===== src/rtl/paddle_input_ctrl_if.sv =====
// Paddle input bundle: raw buttons and raster position in,
// conditioned up/down levels, frame enable and vertical step out.
interface paddle_input_ctrl_if;
  logic        btnUp;
  logic        btnDown;
  logic [10:0] X;
  logic [10:0] Y;
  logic        up;
  logic        down;
  logic        enable;
  logic [4:0]  delY;

  modport master (
    output btnUp, btnDown, X, Y,
    input  up, down, enable, delY
  );

  modport slave (
    input  btnUp, btnDown, X, Y,
    output up, down, enable, delY
  );
endinterface


===== src/rtl/paddle_input_ctrl.sv =====
// Paddle button conditioning: sync, debounce, conflict resolve, frame tick.
// Optional acceleration of delY enabled by defining PADDLE_ACCEL_EN.
module paddle_input_ctrl #(
  parameter int unsigned DEBOUNCE_CYCLES = 500000,
  parameter int unsigned FRAME_LINE      = 600,
  parameter int unsigned BASE_SPEED      = 2,
  parameter int unsigned MAX_SPEED       = 8,
  parameter int unsigned ACCEL_FRAMES    = 4
) (
  input logic               clk,
  input logic               reset,
  paddle_input_ctrl_if.slave pif
);

  localparam logic [19:0] DB_LAST = 20'(DEBOUNCE_CYCLES - 1);
  localparam logic [10:0] FLINE   = 11'(FRAME_LINE);
  localparam logic [4:0]  BASE    = 5'(BASE_SPEED);
  localparam logic [4:0]  MAXS    = 5'(MAX_SPEED);
  localparam logic [3:0]  F_LAST  = 4'(ACCEL_FRAMES - 1);

  logic [1:0]  up_sync_q;
  logic [1:0]  dn_sync_q;
  logic        su_q, su_d;
  logic        sd_q, sd_d;
  logic [19:0] cu_q, cu_d;
  logic [19:0] cd_q, cd_d;
  logic        up_q;
  logic        down_q;
  logic        hit;
  logic        hit_q;
  logic        en_q;

  assign hit = (pif.X == 11'd0) && (pif.Y == FLINE);

  // Debounce next-state: a change is accepted only after a full
  // run of differing samples; any agreeing sample restarts the run.
  always_comb begin
    su_d = su_q;
    cu_d = cu_q;
    sd_d = sd_q;
    cd_d = cd_q;
    if (up_sync_q[1] == su_q) begin
      cu_d = '0;
    end else if (cu_q >= DB_LAST) begin
      su_d = up_sync_q[1];
      cu_d = '0;
    end else begin
      cu_d = cu_q + 20'd1;
    end
    if (dn_sync_q[1] == sd_q) begin
      cd_d = '0;
    end else if (cd_q >= DB_LAST) begin
      sd_d = dn_sync_q[1];
      cd_d = '0;
    end else begin
      cd_d = cd_q + 20'd1;
    end
  end

  // Synchronisers, debounce state, conflict resolution and frame tick.
  always_ff @(posedge clk or posedge reset) begin
    if (reset) begin
      up_sync_q <= '0;
      dn_sync_q <= '0;
      su_q      <= 1'b0;
      sd_q      <= 1'b0;
      cu_q      <= '0;
      cd_q      <= '0;
      up_q      <= 1'b0;
      down_q    <= 1'b0;
      hit_q     <= 1'b0;
      en_q      <= 1'b0;
    end else begin
      up_sync_q <= {up_sync_q[0], pif.btnUp};
      dn_sync_q <= {dn_sync_q[0], pif.btnDown};
      su_q      <= su_d;
      sd_q      <= sd_d;
      cu_q      <= cu_d;
      cd_q      <= cd_d;
      up_q      <= su_q & ~sd_q;
      down_q    <= sd_q & ~su_q;
      hit_q     <= hit;
      en_q      <= hit & ~hit_q;
    end
  end

  assign pif.up     = up_q;
  assign pif.down   = down_q;
  assign pif.enable = en_q;

`ifdef PADDLE_ACCEL_EN
  logic       moving;
  logic [3:0] f_q, f_d;
  logic [4:0] dly_q, dly_d;

  assign moving = up_q ^ down_q;

  // Speed next-state: every ACCEL_FRAMES moving ticks add one step,
  // any idle or conflicting tick drops back to the base speed.
  always_comb begin
    f_d   = f_q;
    dly_d = dly_q;
    if (en_q) begin
      if (moving) begin
        if (f_q >= F_LAST) begin
          f_d   = '0;
          dly_d = (dly_q >= MAXS) ? MAXS : dly_q + 5'd1;
        end else begin
          f_d = f_q + 4'd1;
        end
      end else begin
        f_d   = '0;
        dly_d = BASE;
      end
    end
  end

  // Acceleration state registers.
  always_ff @(posedge clk or posedge reset) begin
    if (reset) begin
      f_q   <= '0;
      dly_q <= BASE;
    end else begin
      f_q   <= f_d;
      dly_q <= dly_d;
    end
  end

  assign pif.delY = dly_q;
`else
  logic unused_cfg;

  assign unused_cfg = ^{F_LAST, MAXS};
  assign pif.delY   = BASE;
`endif

endmodule


===== src/flat_wrapper.sv =====
// flat-port wrapper written by rule: the top's interface ports become plain ports
module paddle_input_ctrl_flat 
#(
  parameter int unsigned DEBOUNCE_CYCLES = 500000,
  parameter int unsigned FRAME_LINE      = 600,
  parameter int unsigned BASE_SPEED      = 2,
  parameter int unsigned MAX_SPEED       = 8,
  parameter int unsigned ACCEL_FRAMES    = 4
)
  (clk, reset, pif_btnUp, pif_btnDown, pif_X, pif_Y, pif_up, pif_down, pif_enable, pif_delY);
  paddle_input_ctrl_if pif_i ();
  input logic clk;
  input logic reset;
  input wire logic [$bits(pif_i.btnUp)-1:0] pif_btnUp;
  input wire logic [$bits(pif_i.btnDown)-1:0] pif_btnDown;
  input wire logic [$bits(pif_i.X)-1:0] pif_X;
  input wire logic [$bits(pif_i.Y)-1:0] pif_Y;
  output wire logic [$bits(pif_i.up)-1:0] pif_up;
  output wire logic [$bits(pif_i.down)-1:0] pif_down;
  output wire logic [$bits(pif_i.enable)-1:0] pif_enable;
  output wire logic [$bits(pif_i.delY)-1:0] pif_delY;
  assign pif_i.btnUp = pif_btnUp;
  assign pif_i.btnDown = pif_btnDown;
  assign pif_i.X = pif_X;
  assign pif_i.Y = pif_Y;
  assign pif_up = pif_i.up;
  assign pif_down = pif_i.down;
  assign pif_enable = pif_i.enable;
  assign pif_delY = pif_i.delY;
  paddle_input_ctrl #(.DEBOUNCE_CYCLES(DEBOUNCE_CYCLES), .FRAME_LINE(FRAME_LINE), .BASE_SPEED(BASE_SPEED), .MAX_SPEED(MAX_SPEED), .ACCEL_FRAMES(ACCEL_FRAMES)) u_core (.clk(clk), .reset(reset), .pif(pif_i));
endmodule

===== config.mk =====
export PLATFORM = ihp-sg13g2
export DESIGN_NAME = paddle_input_ctrl_flat
export DESIGN_NICKNAME = d
export VERILOG_FILES = /design/src/rtl/paddle_input_ctrl_if.sv /design/src/rtl/paddle_input_ctrl.sv /design/src/flat_wrapper.sv
export SDC_FILE = /design/constraint.sdc
export NUM_CORES = 1
export LEC_CHECK = 0
export ABC_AREA = 1
export BUFFER_PORTS_ARGS = -buffer_cell sg13g2_buf_2
export CAP_MARGIN = 20
export CORE_AREA = 20 20 117 129
export CTS_CLUSTER_DIAMETER = 120
export DETAILED_ROUTE_END_ITERATION = 16
export DIE_AREA = 0 0 137 149
export GPL_TIMING_DRIVEN = 0
export SLEW_MARGIN = 20
export SYNTH_ARGS = -nofsm -noshare
export SYNTH_HDL_FRONTEND = slang
export SYNTH_SLANG_ARGS = --single-unit

===== constraint.sdc =====
create_clock -name clk -period 1.4 [get_ports clk]
set_input_delay 0.07 -clock clk [delete_from_list [all_inputs] [get_ports clk]]
set_output_delay 0.07 -clock clk [all_outputs]
set_load 0.005 [all_outputs]

==> flow_metrics.tcl <==
set metrics [dict create \
    status "complete, but fails checks" \
    failed_checks "setup timing" \
    fp.dieW_um 137 \
    die_h_um 149 \
    finalMaxSlewViolations 0 \
    drive_above_1_share_pct 31.0 \
    ant_nets 0 \
    fmax_mhz 680 \
    numCtsBuffers 9 \
    min-delay-start "pif_X[10]" \
    cpPeakStageDelay_ns 0.20 \
    synth_cells 243 \
    ioPinCount 34 \
    synth_area_sq_um 3990 \
    reg2reg_from "u_core.cd_q[1]" \
    first_pass_iters 4 \
    grt_pass1_wl_um 11700 \
    path_cells "nand2_2, nor2b_2, nand2_2, nor2b_2, nand3_1, nor2_2, nand2_2, nor2b_2, nand3_1, nor3_2, nand3_1, nor2b_1" \
    drv_fanout 0 \
    power_w 0.00250 \
    portBuffers 28 \
    hold_end "u_core.hit_q" \
    regToRegSetupSlack_ns -0.07 \
    synth.top_cell.area_share_pct 59.0 \
    cts.sinks 48 \
    tap_cells 0 \
    clk_latency_ns 0.22 \
    drc 0 \
    rr_worst_depth 12 \
    cts_root_buffer "buf_4" \
    fin_cells 368 \
    worst_pin_slew_ns 0.241 \
    tns_ns -0.410 \
    setup_viol 7 \
    critPathLaunchType "register" \
    synth_comb_area_leader "simple AND/OR/NAND/NOR gates" \
    cap_viol_max_count 0 \
    fin_crit_sh_pct 105 \
    antenna_found_initial 0 \
    row_count 28 \
    synth-simple-area-share_pct 31.8 \
    rsz0062_at_grt "yes" \
    fillers 575 \
    reg2reg_to "u_core.cd_q[17]" \
    ir_worst_vdd_v 0.00423 \
    track_usage_pct 5.07 \
    p_leak_nw 334 \
    worstSetupEndpointType "register" \
    dieArea_sq_um 20400 \
    core_area_sq_um 10200 \
    synth-seq-area-share_pct 59.0 \
    critical_path_peak_fanout 4 \
    diodes 0 \
    drtIter0Drc 142 \
    cp.required_ns 1.51 \
    finalHoldViolations 0 \
    layout.nets 396 \
    final.min_clock_period_ns 1.47 \
    setup_slack_ns -0.0696 \
    synth-compound-area-share_pct 1.91 \
    clk_path_buf_depth 2 \
    place_ws_ns -0.285 \
    avgSynthCellArea_sq_um 16.4 \
    post_dp_cell_area_sq_um 4340 \
    hold_path.class "in -> reg" \
    synth_commonest_cells "dfrbpq_1, nor2_1, nor3_1" \
    finalClockSkew_ns 0.00429 \
    yosys_warnings 1 \
    gp_congestion 0.596 \
    synthMuxAreaShare_pct 0.455 \
    initial_utilization_pct 39.0 \
    grt_overflow 0 \
    synth_xor_area_share_pct 0.728 \
    synthTopCellsByArea "dfrbpq_1, nor2_1, nor3_1" \
    ys.flop_type "dfrbpq_1" \
    place_inst 285 \
    vias 1990 \
    path_class "reg -> reg" \
    clk_pin_slew_worst_paths_ns 0.05 \
    wirelength_um 7590 \
    area_delta_synth_final_pct 33.8 \
    synth_cell_type_count 27 \
    grt_pass1_vias 1964 \
    htreeDepth 3 \
    detail_route.wl_per_cell_um 20.6 \
    synth.most_common_cell "dfrbpq_1" \
    ys_ff_latch 48 \
    slew_headroom_pct 90.4 \
    post-dp-hpwl_um 4460 \
    holdPathStages 4 \
    grt_max_degree 9 \
    synth_top_cell_by_area "dfrbpq_1" \
    cts_tree "built" \
    cp_data_arrival_time_ns 1.58 \
    power_density_nw_per_um2 469 \
    slowest_stage "dfrbpq_2" \
    design_area_sq_um 5330 \
    viasPerCell 5.41 \
]
layout by cell type, fill, tap and decap left out, drive strengths merged:
master	n
buf	128
dfrbpq	48
nor2	46
nor3	36
inv	31
nand2	27
nor2b	10
nand3	5
nand4	5
nor4	5
a21oi	5
tielo	4
nand2b	3
and2	3
xnor2	2
o21ai	2
dlygate4sd3	2
nand3b	1
a21o	1
or3	1
or4	1
mux2	1
tiehi	1
worst max-delay path, delay by kind of cell, from the launching register on:
kind | cells | cell delay (ns)
AND/OR/NAND/NOR | 12 | 1.16
flip-flops | 1 | 0.20
layout make-up:
type                       instances  area [sq um]  area share (%)
sequential                        48          2360            44.3
multi-input combinational        154          1540            28.9
timing repair buffer             114          1000            18.8
inverter                          31           196            3.67
clock buffer                       9           131            2.45
buffer                             7          68.9            1.29
tie                                5          36.3           0.681
power breakdown:
part	internal, W	switching (W)	total, W
clock	0.000237	0.000283	0.000520
sequential	0.00186	0.00000606	0.00187
combinational	0.0000553	0.0000550	0.000110
worst max-delay path by stage:
stage	depth (start not counted)	slack (ns)	to	startpoint
global route	12	-0.17	u_core.cd_q[18]	u_core.cd_q[1]
finish	12	-0.07	u_core.cd_q[17]	u_core.cd_q[1]
CTS	20	-0.09	u_core.cd_q[4]	u_core.cd_q[0]
global placement	9	-0.17	u_core.cu_q[17]	u_core.cu_q[0]
floorplan	13	0.02	u_core.cd_q[16]	u_core.cd_q[0]
detailed placement	14	-0.28	u_core.cu_q[13]	u_core.cu_q[2]
per-stage QoR:
stage | hold slack (ns) | utilization (%)
floorplan | 0.102 | -
global placement | 0.162 | 41.7
detailed placement | 0.162 | 42.5
CTS | 0.0271 | 49.8
global route | 0.0390 | 52.2
finish | 0.0397 | 52.2
logic make-up after synthesis:
kind of cell	Yosys count
buffers and inverters	39
muxes	1
AOI/OAI and AO/OA	8
DFF	48
other	2
xor gates and xnor gates	2
and+or+nand+nor	143
metal layers:
layer,routed length [um],vias up,track usage (%)
Metal2,4180,870,13.6
Metal4,267,0,0
Metal3,3140,56,7.57
Metal5,0,-,0
Metal1,-,1064,-
registers in the layout (all words and copies together) (netlist names):
register,cells
u_core.cd_q,19
u_core.cu_q,19
u_core.dn_sync_q,2
u_core.up_sync_q,2
u_core.hit_q,1
u_core.pif.down,1
u_core.pif.enable,1
u_core.pif.up,1
u_core.sd_q,1
u_core.su_q,1
repair_timing:
action | CTS | global route
pin swaps | 19 | 25
cloned | 0 | 0
hold buffers | 2 | 0
gates resized for setup | 20 | 49
hold endpoints to repair | 2 | 0
setup endpoints to repair | 24 | 37
setup buffers | 73 | 26
Note: power is estimated with default switching activity, not from simulation.
